File: src/rtl/pad_cfg_pkg.sv
// -----------------------------------------------------------------------------
// pad_cfg_pkg
// Shared definitions for the pad configuration sequencer:
//   - CFG_W and the bit positions of the per-pad configuration word
//     [0]oe [1]ie [2]pu [3]pd [4]schmitt [5]slew [7:6]drive
//   - seq_state_e : rolling-commit FSM state encoding
//   - sanitise_cfg: resolves the illegal pull-up + pull-down combination
// -----------------------------------------------------------------------------
package pad_cfg_pkg;

    localparam int CFG_W       = 8;
    localparam int CFG_OE      = 0;
    localparam int CFG_IE      = 1;
    localparam int CFG_PU      = 2;
    localparam int CFG_PD      = 3;
    localparam int CFG_SCHMITT = 4;
    localparam int CFG_SLEW    = 5;
    localparam int CFG_DRV_LSB = 6;
    localparam int CFG_DRV_MSB = 7;

    typedef enum logic [1:0] {
        ST_IDLE  = 2'd0,
        ST_APPLY = 2'd1,
        ST_DONE  = 2'd2
    } seq_state_e;

    // Enabling both pulls would fight on the pad; pull-up wins, pull-down is dropped.
    function automatic logic [CFG_W-1:0] sanitise_cfg(input logic [CFG_W-1:0] cfg);
        logic [CFG_W-1:0] res;
        res = cfg;
        if (cfg[CFG_PU] && cfg[CFG_PD]) begin
            res[CFG_PD] = 1'b0;
        end else begin
            res = cfg;
        end
        return res;
    endfunction

endpackage

File: src/rtl/pad_cfg_slot.sv
// -----------------------------------------------------------------------------
// pad_cfg_slot
// One pad's configuration storage: a shadow word written by the management
// side and an active word that drives the pad, loaded from shadow on commit.
// Ports:
//   clock, reset    : clock, asynchronous active-high reset (both words -> DEFAULT_CFG)
//   wr_en, wr_data  : load shadow word (wr_data already sanitised)
//   commit_en       : copy shadow into active
//   active_cfg      : active word (direct register output)
// -----------------------------------------------------------------------------
module pad_cfg_slot
    import pad_cfg_pkg::*;
#(
    parameter logic [CFG_W-1:0] DEFAULT_CFG = 8'h02
) (
    input  logic             clock,
    input  logic             reset,
    input  logic             wr_en,
    input  logic [CFG_W-1:0] wr_data,
    input  logic             commit_en,
    output logic [CFG_W-1:0] active_cfg
);

    logic [CFG_W-1:0] shadow_r;
    logic [CFG_W-1:0] active_r;

    // Shadow word: updated only by an accepted write to this pad.
    always_ff @(posedge clock or posedge reset) begin
        if (reset) begin
            shadow_r <= DEFAULT_CFG;
        end else if (wr_en) begin
            shadow_r <= wr_data;
        end else begin
            shadow_r <= shadow_r;
        end
    end

    // Active word: takes the shadow value when the rolling commit reaches this pad.
    always_ff @(posedge clock or posedge reset) begin
        if (reset) begin
            active_r <= DEFAULT_CFG;
        end else if (commit_en) begin
            active_r <= shadow_r;
        end else begin
            active_r <= active_r;
        end
    end

    assign active_cfg = active_r;

endmodule

File: src/rtl/pad_cfg_sequencer.sv
// -----------------------------------------------------------------------------
// pad_cfg_sequencer
// Pad configuration controller between the management core and the GPIO
// padframe. Shadow words are written by index over a valid/ready port; an
// apply request commits shadow to active one pad every STEP_CYCLES clocks so
// that pad drivers never all switch on the same edge.
// Parameters: NUM_PADS (1..64), STEP_CYCLES (1..16), DEFAULT_CFG.
// Ports:
//   clock, reset               : clock, asynchronous active-high reset
//   cfg_valid/cfg_ready        : write handshake (ready only while idle)
//   cfg_pad, cfg_data          : write target index and configuration word
//   cfg_err                    : one-cycle pulse after a write to an invalid index
//   apply_req                  : start rolling commit (sampled while idle)
//   busy, apply_done           : commit in progress / one-cycle completion pulse
//   pad_oe..pad_slew, pad_drive: active per-pad controls
//   rb_pad, rb_data            : registered readback of an active word
// Build option: define PAD_CFG_READBACK_EN to include rb_pad/rb_data.
// -----------------------------------------------------------------------------
module pad_cfg_sequencer
    import pad_cfg_pkg::*;
#(
    parameter int               NUM_PADS    = 38,
    parameter int               STEP_CYCLES = 1,
    parameter logic [CFG_W-1:0] DEFAULT_CFG = 8'h02,
    localparam int              PAD_IDX_W   = (NUM_PADS > 1) ? $clog2(NUM_PADS) : 1
) (
    input  logic                  clock,
    input  logic                  reset,
    input  logic                  cfg_valid,
    output logic                  cfg_ready,
    input  logic [PAD_IDX_W-1:0]  cfg_pad,
    input  logic [CFG_W-1:0]      cfg_data,
    output logic                  cfg_err,
    input  logic                  apply_req,
    output logic                  busy,
    output logic                  apply_done,
    output logic [NUM_PADS-1:0]   pad_oe,
    output logic [NUM_PADS-1:0]   pad_ie,
    output logic [NUM_PADS-1:0]   pad_pu,
    output logic [NUM_PADS-1:0]   pad_pd,
    output logic [NUM_PADS-1:0]   pad_schmitt,
    output logic [NUM_PADS-1:0]   pad_slew,
    output logic [2*NUM_PADS-1:0] pad_drive
`ifdef PAD_CFG_READBACK_EN
    ,
    input  logic [PAD_IDX_W-1:0]  rb_pad,
    output logic [CFG_W-1:0]      rb_data
`endif
);

    localparam int                   STEP_W     = (STEP_CYCLES > 1) ? $clog2(STEP_CYCLES) : 1;
    localparam logic [STEP_W-1:0]    STEP_LAST  = STEP_W'(STEP_CYCLES - 1);
    localparam logic [PAD_IDX_W-1:0] PAD_LAST   = PAD_IDX_W'(NUM_PADS - 1);
    localparam logic [PAD_IDX_W:0]   PAD_COUNT  = (PAD_IDX_W + 1)'(NUM_PADS);

    seq_state_e             state_r;
    seq_state_e             state_s;
    logic [PAD_IDX_W-1:0]   pad_idx_r;
    logic [PAD_IDX_W-1:0]   pad_idx_s;
    logic [STEP_W-1:0]      step_r;
    logic [STEP_W-1:0]      step_s;

    logic                   cfg_ready_r;
    logic                   busy_r;
    logic                   apply_done_r;
    logic                   cfg_err_r;

    logic                   wr_fire_s;
    logic                   pad_in_range_s;
    logic                   step_term_s;
    logic [CFG_W-1:0]       wr_data_s;
    logic [CFG_W-1:0]       active_s [NUM_PADS];

    // cfg_ready_r is high exactly in IDLE, so it doubles as the write-accept qualifier.
    assign wr_fire_s      = cfg_valid & cfg_ready_r;
    // Widen by one bit so NUM_PADS itself (e.g. 64) is representable in the compare.
    assign pad_in_range_s = ({1'b0, cfg_pad} < PAD_COUNT);
    assign step_term_s    = (state_r == ST_APPLY) && (step_r == STEP_LAST);
    assign wr_data_s      = sanitise_cfg(cfg_data);

    // Next-state logic for the rolling commit: step counter paces pad index advance.
    always_comb begin
        state_s   = state_r;
        pad_idx_s = pad_idx_r;
        step_s    = step_r;
        case (state_r)
            ST_IDLE: begin
                if (apply_req) begin
                    state_s   = ST_APPLY;
                    pad_idx_s = '0;
                    step_s    = '0;
                end else begin
                    state_s   = ST_IDLE;
                end
            end
            ST_APPLY: begin
                if (step_r == STEP_LAST) begin
                    step_s = '0;
                    if (pad_idx_r == PAD_LAST) begin
                        state_s   = ST_DONE;
                        pad_idx_s = '0;
                    end else begin
                        pad_idx_s = pad_idx_r + PAD_IDX_W'(1);
                    end
                end else begin
                    step_s = step_r + STEP_W'(1);
                end
            end
            ST_DONE: begin
                state_s = ST_IDLE;
            end
            default: begin
                state_s   = ST_IDLE;
                pad_idx_s = '0;
                step_s    = '0;
            end
        endcase
    end

    // State and counter registers.
    always_ff @(posedge clock or posedge reset) begin
        if (reset) begin
            state_r   <= ST_IDLE;
            pad_idx_r <= '0;
            step_r    <= '0;
        end else begin
            state_r   <= state_s;
            pad_idx_r <= pad_idx_s;
            step_r    <= step_s;
        end
    end

    // Status outputs are registered from the next state so they align with it.
    always_ff @(posedge clock or posedge reset) begin
        if (reset) begin
            cfg_ready_r  <= 1'b1;
            busy_r       <= 1'b0;
            apply_done_r <= 1'b0;
            cfg_err_r    <= 1'b0;
        end else begin
            cfg_ready_r  <= (state_s == ST_IDLE);
            busy_r       <= (state_s == ST_APPLY);
            apply_done_r <= (state_s == ST_DONE);
            cfg_err_r    <= wr_fire_s & ~pad_in_range_s;
        end
    end

    assign cfg_ready  = cfg_ready_r;
    assign busy       = busy_r;
    assign apply_done = apply_done_r;
    assign cfg_err    = cfg_err_r;

    // One storage slot per pad; controls are plain bit-picks of the active registers.
    for (genvar k = 0; k < NUM_PADS; k++) begin : g_slot
        logic slot_we_s;
        logic slot_commit_s;

        assign slot_we_s     = wr_fire_s && pad_in_range_s && (cfg_pad == PAD_IDX_W'(k));
        assign slot_commit_s = step_term_s && (pad_idx_r == PAD_IDX_W'(k));

        pad_cfg_slot #(
            .DEFAULT_CFG (DEFAULT_CFG)
        ) u_slot (
            .clock      (clock),
            .reset      (reset),
            .wr_en      (slot_we_s),
            .wr_data    (wr_data_s),
            .commit_en  (slot_commit_s),
            .active_cfg (active_s[k])
        );

        assign pad_oe[k]          = active_s[k][CFG_OE];
        assign pad_ie[k]          = active_s[k][CFG_IE];
        assign pad_pu[k]          = active_s[k][CFG_PU];
        assign pad_pd[k]          = active_s[k][CFG_PD];
        assign pad_schmitt[k]     = active_s[k][CFG_SCHMITT];
        assign pad_slew[k]        = active_s[k][CFG_SLEW];
        assign pad_drive[2*k+1:2*k] = active_s[k][CFG_DRV_MSB:CFG_DRV_LSB];
    end

`ifdef PAD_CFG_READBACK_EN
    logic [CFG_W-1:0] rb_sel_s;
    logic [CFG_W-1:0] rb_data_r;

    // Readback select; indices beyond NUM_PADS match no slot and read as zero.
    always_comb begin
        rb_sel_s = '0;
        for (int k = 0; k < NUM_PADS; k++) begin
            if (rb_pad == PAD_IDX_W'(k)) begin
                rb_sel_s = active_s[k];
            end else begin
                rb_sel_s = rb_sel_s;
            end
        end
    end

    // Readback register: one cycle of latency from rb_pad.
    always_ff @(posedge clock or posedge reset) begin
        if (reset) begin
            rb_data_r <= DEFAULT_CFG;
        end else begin
            rb_data_r <= rb_sel_s;
        end
    end

    assign rb_data = rb_data_r;
`endif

endmodule

File: config.mk
export PLATFORM = asap7
export DESIGN_NAME = pad_cfg_sequencer
export DESIGN_NICKNAME = d
export VERILOG_FILES = /design/src/rtl/pad_cfg_pkg.sv /design/src/rtl/pad_cfg_slot.sv /design/src/rtl/pad_cfg_sequencer.sv
export SDC_FILE = /design/constraint.sdc
export NUM_CORES = 1
export LEC_CHECK = 0
export BUFFER_PORTS_ARGS = -buffer_cell BUFx2_ASAP7_75t_R
export CAP_MARGIN = 15
export CORE_MARGIN = 3
export CORE_UTILIZATION = 40
export CORNER = TC
export CTS_BUF_LIST = BUFx4_ASAP7_75t_R BUFx8_ASAP7_75t_R BUFx16f_ASAP7_75t_R
export CTS_CLUSTER_DIAMETER = 30
export DETAILED_ROUTE_END_ITERATION = 7
export MAX_ROUTING_LAYER = M5
export PLACE_DENSITY = 0.61
export SYNTH_ARGS = -nofsm -noshare
export SYNTH_HDL_FRONTEND = slang
export SYNTH_SLANG_ARGS = --single-unit
File: constraint.sdc
# times in ps, capacitances in fF
create_clock -name clock -period 2400 [get_ports clock]
set_input_delay 240 -clock clock [delete_from_list [all_inputs] [get_ports clock]]
set_output_delay 240 -clock clock [all_outputs]
set_load 2 [all_outputs]
File: asap7_excerpts/config.mk
# From asap7/config.mk (excerpt)
# The design's config.mk overrides what is set with ?=.
export DONT_USE_CELLS          = *x1p*_ASAP7* *xp*_ASAP7*
export DONT_USE_CELLS          += SDF* ICG*
export IO_PLACER_H             ?= M4
export IO_PLACER_V             ?= M5
export PLACE_DENSITY ?= 0.60
export MIN_ROUTING_LAYER       ?= M2
export MIN_CLK_ROUTING_LAYER   ?= M4
export MAX_ROUTING_LAYER       ?= M7
File: asap7_excerpts/tech.lef
# From asap7/lef/asap7_tech_1x_201209.lef (excerpt)
LAYER M2
  TYPE ROUTING ;
  DIRECTION HORIZONTAL ;
  WIDTH 0.018 ;
  PITCH 0.045 0.036 ;
END M2
LAYER M3
  TYPE ROUTING ;
  DIRECTION VERTICAL ;
  PITCH 0.036 ;
  WIDTH 0.018 ;
END M3
LAYER M4
  TYPE ROUTING ;
  DIRECTION HORIZONTAL ;
  PITCH 0.048 ;
  WIDTH 0.024 ;
END M4
LAYER M5
  TYPE ROUTING ;
  DIRECTION VERTICAL ;
  PITCH 0.048 ;
  WIDTH 0.024 ;
END M5
LAYER M6
  TYPE ROUTING ;
  DIRECTION HORIZONTAL ;
  PITCH 0.064 ;
  WIDTH 0.032 ;
END M6
LAYER M7
  TYPE ROUTING ;
  DIRECTION VERTICAL ;
  PITCH 0.064 ;
  WIDTH 0.032 ;
  TYPE ROUTING ;
  DIRECTION VERTICAL ;
END M7
# From asap7/lef/asap7sc7p5t_28_R_1x_220121a.lef (excerpt)
SITE asap7sc7p5t
  CLASS CORE ;
  SIZE 0.054 BY 0.270 ;
END asap7sc7p5t
File: asap7_excerpts/setRC.tcl
# From asap7/setRC.tcl (excerpt)
# Resistance in kohm and capacitance in fF, per um of wire. Final timing uses extracted values instead.
set_layer_rc -layer M2 -resistance 4.62311E-02 -capacitance 1.84542E-01
set_layer_rc -layer M3 -resistance 3.63251E-02 -capacitance 1.53955E-01
set_layer_rc -layer M4 -resistance 2.03083E-02 -capacitance 1.89434E-01
set_layer_rc -layer M5 -resistance 1.93005E-02 -capacitance 1.71593E-01
set_layer_rc -layer M6 -resistance 1.18619E-02 -capacitance 1.76146E-01
set_layer_rc -layer M7 -resistance 1.25311E-02 -capacitance 1.47030E-01
set_wire_rc -signal -resistance 3.23151E-02 -capacitance 1.73323E-01
set_wire_rc -clock -resistance 5.13971E-02 -capacitance 1.44549E-01
File: asap7_excerpts/cells.lib
/* Excerpt of the cell library that the flow read, with its values unchanged. Cells: for some kinds
   of gate, the type with the most instances after synthesis of run 1. Some cells of the worst setup
   path after synthesis of run 1 are included. Delay tables are given for some arcs of that path,
   cut to the rows and columns near its slews and loads. Of an arc's conditions, only those that set
   its delay on the path are kept. Units and nominal conditions, the same in each file, are given
   once. Everything else is left out. */
/* asap7/lib/NLDM/asap7sc7p5t_AO_RVT_TT_nldm_211120.lib.gz */
library (asap7sc7p5t_AO_RVT_TT_nldm_211120) {
  delay_model : table_lookup;
  capacitive_load_unit (1,ff);
  leakage_power_unit : "1pW";
  time_unit : "1ps";
  voltage_unit : "1V";
  input_threshold_pct_fall : 50;
  input_threshold_pct_rise : 50;
  nom_temperature : 25;
  nom_voltage : 0.7;
  output_threshold_pct_fall : 50;
  output_threshold_pct_rise : 50;
  slew_lower_threshold_pct_fall : 10;
  slew_lower_threshold_pct_rise : 10;
  slew_upper_threshold_pct_fall : 90;
  slew_upper_threshold_pct_rise : 90;
  operating_conditions (PVT_0P7V_25C) {
    process : 1;
    temperature : 25;
    voltage : 0.7;
  }
  cell (AO21x1_ASAP7_75t_R) {
    area : 0.08748;
    leakage_power () {
      value : 121.333;
    }
    pin (Y) {
      direction : output;
      function : "(A1 * A2) + (B)";
      max_capacitance : 46.08;
    }
    pin (A1) {
      direction : input;
      capacitance : 0.556025;
    }
    pin (A2) {
      direction : input;
      capacitance : 0.57002;
    }
    pin (B) {
      direction : input;
      capacitance : 0.570737;
    }
  }
}
/* asap7/lib/NLDM/asap7sc7p5t_INVBUF_RVT_TT_nldm_220122.lib.gz */
library (asap7sc7p5t_INVBUF_RVT_TT_nldm_211120) {
  lu_table_template (delay_template_7x7_x1) {
    variable_1 : input_net_transition;
    variable_2 : total_output_net_capacitance;
  }
  cell (BUFx6f_ASAP7_75t_R) {
    area : 0.1458;
    pin (Y) {
      direction : output;
      function : "A";
      max_capacitance : 184.32;
      timing () {
        related_pin : "A";
        timing_sense : positive_unate;
        timing_type : combinational;
        cell_fall (delay_template_7x7_x1) {
          index_1 ("5, 10, 20");
          index_2 ("5.76, 11.52");
          values ( \
            "18.1043, 21.8641", \
            "19.9362, 23.7036", \
            "23.4789, 27.2467" \
          );
        }
      }
    }
    pin (A) {
      direction : input;
      capacitance : 1.20287;
    }
  }
  cell (INVx1_ASAP7_75t_R) {
    area : 0.04374;
    leakage_power () {
      value : 51.1588;
    }
    pin (Y) {
      direction : output;
      function : "!A";
      max_capacitance : 46.08;
    }
    pin (A) {
      direction : input;
      capacitance : 0.619928;
    }
  }
}
/* asap7/lib/NLDM/asap7sc7p5t_OA_RVT_TT_nldm_211120.lib.gz */
library (asap7sc7p5t_OA_RVT_TT_nldm_211120) {
  lu_table_template (delay_template_7x7_x1) {
    variable_1 : input_net_transition;
    variable_2 : total_output_net_capacitance;
  }
  cell (OA21x2_ASAP7_75t_R) {
    area : 0.10206;
    leakage_power () {
      value : 177.822;
    }
    pin (Y) {
      direction : output;
      function : "(A1 * B) + (A2 * B)";
      max_capacitance : 92.16;
    }
    pin (A1) {
      direction : input;
      capacitance : 0.554684;
    }
    pin (A2) {
      direction : input;
      capacitance : 0.584891;
    }
    pin (B) {
      direction : input;
      capacitance : 0.572654;
    }
  }
  cell (OAI21x1_ASAP7_75t_R) {
    area : 0.11664;
    pin (Y) {
      direction : output;
      function : "(!A1 * !A2) + (!B)";
      max_capacitance : 46.08;
      timing () {
        related_pin : "B";
        timing_sense : negative_unate;
        timing_type : combinational;
        when : "(!A1 * A2)";
        cell_rise (delay_template_7x7_x1) {
          index_1 ("10, 20");
          index_2 ("0.72, 1.44, 2.88");
          values ( \
            "7.60253, 9.22537, 12.1412", \
            "10.0604, 12.2765, 15.8883" \
          );
        }
      }
    }
    pin (A1) {
      direction : input;
      capacitance : 1.1124;
    }
    pin (A2) {
      direction : input;
      capacitance : 0.952497;
    }
    pin (B) {
      direction : input;
      capacitance : 1.25069;
    }
  }
}
/* asap7/lib/NLDM/asap7sc7p5t_SEQ_RVT_TT_nldm_220123.lib */
library (asap7sc7p5t_SEQ_RVT_TT_nldm_220123) {
  cell (DFFASRHQNx1_ASAP7_75t_R) {
    area : 0.37908;
    leakage_power () {
      value : 288.555;
    }
    pin (QN) {
      direction : output;
      function : "IQN";
      max_capacitance : 46.08;
    }
    pin (CLK) {
      direction : input;
      capacitance : 0.462899;
    }
    pin (D) {
      direction : input;
      capacitance : 0.561679;
    }
    pin (RESETN) {
      direction : input;
      capacitance : 0.73979;
    }
    pin (SETN) {
      direction : input;
      capacitance : 1.07945;
    }
    ff (IQN,IQNN) {
      clear : "!SETN";
      clocked_on : "CLK";
      next_state : "!D";
      preset : "!RESETN";
    }
  }
}
/* asap7/lib/NLDM/asap7sc7p5t_SIMPLE_RVT_TT_nldm_211120.lib.gz */
library (asap7sc7p5t_SIMPLE_RVT_TT_nldm_211120) {
  lu_table_template (delay_template_7x7_x1) {
    variable_1 : input_net_transition;
    variable_2 : total_output_net_capacitance;
  }
  cell (OR2x2_ASAP7_75t_R) {
    area : 0.08748;
    pin (Y) {
      direction : output;
      function : "(A) + (B)";
      max_capacitance : 92.16;
      timing () {
        related_pin : "B";
        timing_sense : positive_unate;
        timing_type : combinational;
        cell_fall (delay_template_7x7_x1) {
          index_1 ("10, 20");
          index_2 ("1.44, 2.88");
          values ( \
            "24.0987, 27.5225", \
            "27.3217, 30.7461" \
          );
        }
      }
    }
    pin (A) {
      direction : input;
      capacitance : 0.506717;
    }
    pin (B) {
      direction : input;
      capacitance : 0.520764;
    }
  }
  cell (OR3x1_ASAP7_75t_R) {
    area : 0.08748;
    leakage_power () {
      value : 98.7865;
    }
    pin (Y) {
      direction : output;
      function : "(A) + (B) + (C)";
      max_capacitance : 46.08;
      timing () {
        related_pin : "C";
        timing_sense : positive_unate;
        timing_type : combinational;
        cell_fall (delay_template_7x7_x1) {
          index_1 ("10, 20");
          index_2 ("0.72, 1.44, 2.88");
          values ( \
            "29.074, 32.6708, 38.621", \
            "31.1625, 34.7543, 40.6799" \
          );
        }
      }
    }
    pin (A) {
      direction : input;
      capacitance : 0.591509;
    }
    pin (B) {
      direction : input;
      capacitance : 0.553062;
    }
    pin (C) {
      direction : input;
      capacitance : 0.553348;
    }
  }
  cell (OR5x1_ASAP7_75t_R) {
    area : 0.11664;
    pin (Y) {
      direction : output;
      function : "(A) + (B) + (C) + (D) + (E)";
      max_capacitance : 46.08;
      timing () {
        related_pin : "E";
        timing_sense : positive_unate;
        timing_type : combinational;
        cell_fall (delay_template_7x7_x1) {
          index_1 ("5, 10");
          index_2 ("0.72, 1.44");
          values ( \
            "45.4282, 49.9858", \
            "46.5301, 51.051" \
          );
        }
      }
    }
    pin (A) {
      direction : input;
      capacitance : 0.516661;
    }
    pin (B) {
      direction : input;
      capacitance : 0.469667;
    }
    pin (C) {
      direction : input;
      capacitance : 0.468006;
    }
    pin (D) {
      direction : input;
      capacitance : 0.468636;
    }
    pin (E) {
      direction : input;
      capacitance : 0.505944;
    }
  }
}
=== The excerpt's cells in the synthesized netlist of run 1 ===
{| class="wikitable"
|+ Instances and area
! cell !! count !! area of all instances (um^2)
|-
| DFFASRHQNx1 || 618 || 234.271
|-
| INVx1 || 574 || 25.107
|-
| OA21x2 || 540 || 55.112
|-
| OR3x1 || 217 || 18.983
|-
| AO21x1 || 193 || 16.884
|-
| OAI21x1 || 37 || 4.316
|-
| OR5x1 || 16 || 1.866
|-
| BUFx6f || 14 || 2.041
|-
| OR2x2 || 6 || 0.525
|-
| other types (20) || 571 || 53.261
|-
| all cells || 2786 || 412.366
|}

=== Slew, load and delay along the worst setup path after synthesis of run 1 ===
No wires, ideal clock.

* Path kind: input port to flip-flop
* Input arrival: 240.0 ps

{| class="wikitable"
|+ Arcs
! cell !! arc !! edge in and out !! slew at the input (ps) !! fanout !! load (fF) !! arc delay (ps) !! arrival at the output (ps)
|-
| BUFx6f || A->Y || fall->fall || 0.0 || 10 || 6.34 || 16.6 || 256.6
|-
| OR2x2 || B->Y || fall->fall || 11.9 || 2 || 1.01 || 23.7 || 280.3
|-
| OR5x1 || E->Y || fall->fall || 9.8 || 1 || 0.63 || 45.9 || 326.3
|-
| BUFx3 || A->Y || fall->fall || 15.5 || 8 || 6.25 || 26.9 || 353.1
|-
| BUFx4f || A->Y || fall->fall || 18.6 || 10 || 8.73 || 28.1 || 381.3
|-
| OR3x1 || C->Y || fall->fall || 19.3 || 1 || 1.25 || 33.7 || 414.9
|-
| OAI21x1 || B->Y || fall->rise || 15.7 || 1 || 0.56 || 8.6 || 423.5
|}

* Data arrival time: 423.5 ps
* Data required time: 2371.4 ps
* Setup slack: 1947.9 ps

==> run metrics, run 1 <==
status finished, final reports clean; Post-Synthesis Cells 2786; unrepaired setup endpoints after global routing false; register area share after synthesis 0.568; die span in y approximately 38 um; R2R Path Start state_r[0]; post-synthesis area per instance about 0.15 um^2; Req. time, crit path ~2500 ps; Register Area about 230 um^2; Final Cell Area 473 um^2; # port buffers roughly 330; Synth Register Bits around 620; HPWL after DPL around 7500 um; Filler cells about 5400; sequential power share 0.376; Hold Path Stages 1; drt wl/cell ~2.8 um; Crit-path slowest cell NAND2x1; total power slightly above 1 mW; Worst setup SP type input pin; dominant cell type by area after synthesis DFFASRHQNx1; PD cells 2180 nW/um^2; nets@finish approximately 3600; Initial Util 0.404; Num CTS Buffers 37; maximum clock frequency 1810 MHz; Setup violations, final 0; Post-synth ARST share 1.00; Row Count about 120; final std cells w/o fill 3924; 1st-pass router iterations 5; total length of routed M3 wires 5250 um; Fin Clk Skew ~11 ps; Die Wd 38.1 um; Area Overhead vs Synth 14.8%; Root Driver BUFx8; Clk pwr share 0.222; CTS resizes 0; clock latency on the worst-skew pair about 99 ps; FF-to-FF path depth 5; setup_tns 0 ps; core area 1020 um^2; clock sink count approximately 600; wl on M2 about 4100 um; placed cell area 459 um^2; WS Path Type in -> reg; Pint approximately 0.66 mW; commonest cells in the netlist DFFASRHQNx1, INVx1, OA21x2, OR3x1, AO21x1; drt first-iter violations between 600 and 700; slowest stage delay, CP 93 ps; Overflow after GRT 0; total track usage 0.114; share of post-route cells with drive strength above 1 0.274; Comb power frac 0.402; slew margin rel. 0.133; Bufs and invs on worst path 3; Worst IR Drop VDD about 1100 uV; crit path DAT approximately 640 ps; Crit Reg-Reg Endpoint g_slot[2].u_slot.active_cfg[4]; clock-pin slew on the worst setup and hold paths ~24 ps; Crit Path Max Fanout between 40 and 50; switching part of the total power 0.364; final worst path period need around 550 ps; Hold WC Path Type reg -> reg; largest net degree at the start of global routing 102; hold_sp g_slot[29].u_slot.shadow_r[3]; Most used DFF post-synth DFFASRHQNx1; Netlist cell types 29; first-pass GRT wire length between 15000 and 20000 um; Worst Setup End Kind flip-flop; Synth area leaders DFFASRHQNx1, OA21x2, INVx1; setup bufs post-CTS 0; CTS Hold Buffers Added 0; gpl congestion between 0.6 and 0.7; hold endpoint g_slot[29].u_slot.active_cfg[3]; Top Ports 326; leakage power total roughly 320 nW; DR vias around 28000; synth warn 1; Ant. Diodes 0; count leader, synth DFFASRHQNx1; CTS tree done; Final Slew Violations 0; multi-input combinational cell area approximately 140 um^2; clk buf depth 3; max_cap viols 0; H-tree depth 2; vias in the first global route 24501; Residual DRC 0; WL M4 approximately 1300 um; R2R Setup Slk about 1900 ps; die area 1450 um^2; total detailed-routing wirelength roughly 11000 um; CP cell instances BUFx2 > INVx1 > NAND2x1 > BUFx3 > NOR2x1 > OA21x2; Mapped Area between 400 and 500 um^2; number of routed nets with antenna violations 0; hold slack final 53.4 ps; ratio of final minimum period to clock period 0.230; actual slew at the worst max-slew pin around 280 ps; final hold vios 0; Synth top area share 0.568; vias per inst a little over 7; DP Cell Count 3858; largest delay contributor family on the critical path simple AND/OR/NAND/NOR gates; Net Sw Power between 0.3 and 0.4 mW
==> registers in the layout, summed over array words and instances, names as in the netlist <==
signal / flops
cfg_ready: 1
pad_idx_r: 6
state_r: 1
g_slot.u_slot.active_cfg: 304
g_slot.u_slot.shadow_r: 304
cfg_err: 1
apply_done: 1
==> logic make-up after synthesis <==
logic type	count (synthesis)	share of synthesized area
AOI/OAI and AO/OA	833	0.203
buffers and inverters	779	0.101
DFF	618	0.568
and+or+nand+nor	554	0.127
xor gates and xnor gates	1	0.000389
other	1	0.000106
==> area by class of cell <==
type | count | area share
Multi-Input combinational cell | 1388 | 0.288
Tie cell | 618 | 0.0571
Tap cell | 296 | 0.0182
Clock inverter | 15 | 0.00293
Clock buffer | 51 | 0.0282
Timing Repair Buffer | 361 | 0.0572
Sequential cell | 618 | 0.495
Inverter | 577 | 0.0537
==> per-stage QoR <==
step	setup WS, ps	util
finish	1849	0.463
global route	1846	0.463
CTS	1858	0.463
detailed placement	1783	0.449
global placement	1786	0.449
floorplan	920	-
==> cell usage in the layout, fill, tap and decap left out, drive strengths merged <==
cell type	n
DFFASRHQN	618
OR2	6
BUF	412
XNOR2	1
AND2	8
OAI21	37
AOI211	2
OR3	217
AND5	4
OR5	16
NOR3	6
AOI21	60
TIEHI	618
INV	591
NAND2	74
AND3	55
CKINVDC	1
AO21	193
AND4	25
AO221	1
OR4	112
OA21	540
NOR2	31
==> power groups by stage <==
stage                     sequential (mW)  clock [mW]  combinational [mW]
after floorplan                     0.388           0               0.307
after global placement              0.394           0               0.423
after detailed placement            0.394           0               0.424
after CTS                           0.389       0.232               0.425
after global routing                0.392       0.241               0.443
final                               0.388       0.229               0.416
==> worst max-delay path by stage <==
stage                     from                       endpoint  cells after the start
finish              cfg_pad[1]   g_slot[1].u_slot.shadow_r[4]                      6
global route        state_r[0]                           busy                      2
CTS                 state_r[0]                           busy                      2
detailed placement  cfg_pad[1]  g_slot[33].u_slot.shadow_r[1]                      6
global placement    cfg_pad[1]   g_slot[5].u_slot.shadow_r[3]                      6
floorplan                reset                      cfg_ready                      1
==> metal layers <==
metal,vias to the layer above,global-route usage,share of wire
M4,255,0.0346,0.12
M3,1727,0.175,0.48
M1,10064,-,-
M2,16413,0.202,0.37
M6,0,-,0
M5,0,0.0153,0.026
M7,-,-,0
Note: power is estimated with default switching activity, not from simulation.
==> run 2: changes to the inputs <==
clock period = 470 ps   (was 2400 ps; I/O delays follow)
==> run 2 against run 1 <==
Net effect:
- power grew to 5.1 times the previous value
- utilization is 0.30 points higher
- setup slack got worse by 1800 ps
- design area increased by 0.64%
- non-clock buffer count grew 32
==> run metrics, run 2 (synthesis results as in run 1) <==
final hold vios 0 (unchanged); multi-input combinational cell area 136 um^2 (unchanged); die span in y 38.1 um (unchanged); R2R Setup Slk 56 ps (-1886 ps); Filler cells 5429 (+1.3%); drt first-iter violations 832 (+31%); # port buffers 325 (unchanged); drt wl/cell 2.80 um (+0.29%); status finished, final reports clean; total detailed-routing wirelength 11100 um (+1.1%); clock sink count 618 (unchanged); Worst setup SP type flip-flop; share of post-route cells with drive strength above 1 0.280 (+0.00596); Initial Util 0.404 (unchanged); setup bufs post-CTS 0 (unchanged); final worst path period need slightly above 400 ps; vias in the first global route 24489 (-0.049%); core area 1020 um^2 (unchanged); R2R Path Start state_r[0]; Ant. Diodes 0 (unchanged); H-tree depth 2 (unchanged); clk buf depth 3 (unchanged); clock-pin slew on the worst setup and hold paths 17 ps (-7 ps); WL M4 1310 um (-3.0%); largest net degree at the start of global routing 81 (-21%); actual slew at the worst max-slew pin 247 ps (-30.6 ps); CTS tree done; maximum clock frequency ~2400 MHz; max_cap viols 0 (unchanged); unrepaired setup endpoints after global routing false; Req. time, crit path 542 ps (-1942 ps); Fin Clk Skew 10.5 ps (-0.0314 ps); PD cells 11100 nW/um^2 (+410%); crit path DAT 486 ps (-149 ps); final std cells w/o fill 3954 (+0.76%); die area 1450 um^2 (unchanged); most frequent cells in the layout DFFASRHQNx1, TIEHIx1, INVx1, OA21x2, BUFx2; Num CTS Buffers 36 (-2.7%); Row Count 118 (unchanged); Register Area 234 um^2 (unchanged); total track usage 0.115 (+0.00135); slowest stage delay, CP 93 ps (about the same); Overflow after GRT 0 (unchanged); 1st-pass router iterations 4 (-1); slew margin rel. 0.228 (+0.0957); Setup violations, final 0 (unchanged); vias per inst 7.26 (about the same); WS Path Type reg -> reg; Crit Path Max Fanout 72 (+60%); Worst IR Drop VDD 5890 uV (+420%); gpl congestion 0.606 (+0.53%); Final Slew Violations 0 (unchanged); FF-to-FF path depth 5 (unchanged); total length of routed M3 wires 5260 um (about the same); Root Driver BUFx8; ratio of final minimum period to clock period 0.881; DP Cell Count 3878 (+0.52%); Area Overhead vs Synth 15.5%; Crit Reg-Reg Endpoint g_slot[3].u_slot.active_cfg[7]; Top Ports 326 (unchanged); leakage power total 330 nW (+1.5%); DR vias 28694 (+0.83%); setup_tns 0 ps (unchanged); Residual DRC 0 (unchanged); nets@finish 3650 (+0.86%); HPWL after DPL 7660 um (+2.0%); Die Wd 38.1 um (unchanged); number of routed nets with antenna violations 0 (unchanged); clock latency on the worst-skew pair 95 ps (-3 ps); wl on M2 4190 um (+2.8%); Hold WC Path Type in -> async; Worst Setup End Kind flip-flop; CP cell instances INVx1 > AND3x1 > BUFx6f > NAND2x1 > OA21x2; first-pass GRT wire length 16000 um (+1.5%); Crit-path slowest cell NAND2x1
[run 2: cell count changes in the layout (fill, tap and decap cells not counted), sizes merged]
cell	previous run	this run
BUF	412	443
INV	591	590
[run 2: layout make-up]
cell class,instances,share of cell area
repair buffers,393,0.0639
clock buffers,50,0.0274
clock inverters,14,0.00220
multi-input cells,1388,0.286
flip-flops and latches,618,0.492
well taps,296,0.0181
tie cells,618,0.0567
inverters,577,0.0539
[run 2: routing by layer]
metal  vias up  part of all wire  track usage
M1       10125                 -            -
M2       16592              0.38        0.212
M3        1730              0.47        0.175
M4         247              0.12       0.0309
M5           0             0.030       0.0150
M6           0                 0            -
M7           -                 0            -
[run 2: worst max-delay path by stage]
stage | cells past startpoint | start | slack, ps | to
after floorplan | 1 | reset | 0.3 | cfg_ready
after global placement | 5 | pad_idx_r[0] | 92 | g_slot[10].u_slot.active_cfg[3]
after detailed placement | 5 | pad_idx_r[0] | 90 | g_slot[30].u_slot.active_cfg[3]
after CTS | 5 | state_r[0] | 86 | g_slot[3].u_slot.active_cfg[4]
after global routing | 5 | state_r[0] | 39 | g_slot[3].u_slot.active_cfg[6]
final | 5 | state_r[0] | 56 | g_slot[3].u_slot.active_cfg[7]
[run 2: through the flow]
| step | setup WS, ps | power [mW] | util | hold WS (ps) | instance area (um^2) |
|---|---|---|---|---|---|
| floorplan | 0.312 | 3.53 | - | 46.2 | 439 |
| finish | 56.0 | 5.27 | 0.466 | 5.70 | 476 |
| detailed placement | 89.5 | 4.20 | 0.452 | 56.1 | 462 |
| CTS | 85.8 | 5.33 | 0.466 | 0.533 | 476 |
| global placement | 91.8 | 4.18 | 0.452 | 55.2 | 462 |
| global route | 39.0 | 5.48 | 0.466 | 0.456 | 476 |
[run 2: worst max-delay path, delay by kind of cell, from the launching register on]
family	cells	cell delay (ps)
AND/OR/NAND/NOR	2	126
flip-flops	1	81
buffers and inverters	2	83
AO/OA/AOI/OAI	1	39
[run 2: repair_timing]
item | 4_1_cts | 5_1_grt
hold buffers | 12 | 0
hold endpoints to repair | 46 | 0
resized for setup | 0 | 0
[run 2: where the power goes]
group          switching [mW]  internal (mW)  total [mW]
clock network           0.556          0.590        1.15
registers               0.177           1.79        1.97
logic                    1.19          0.965        2.15
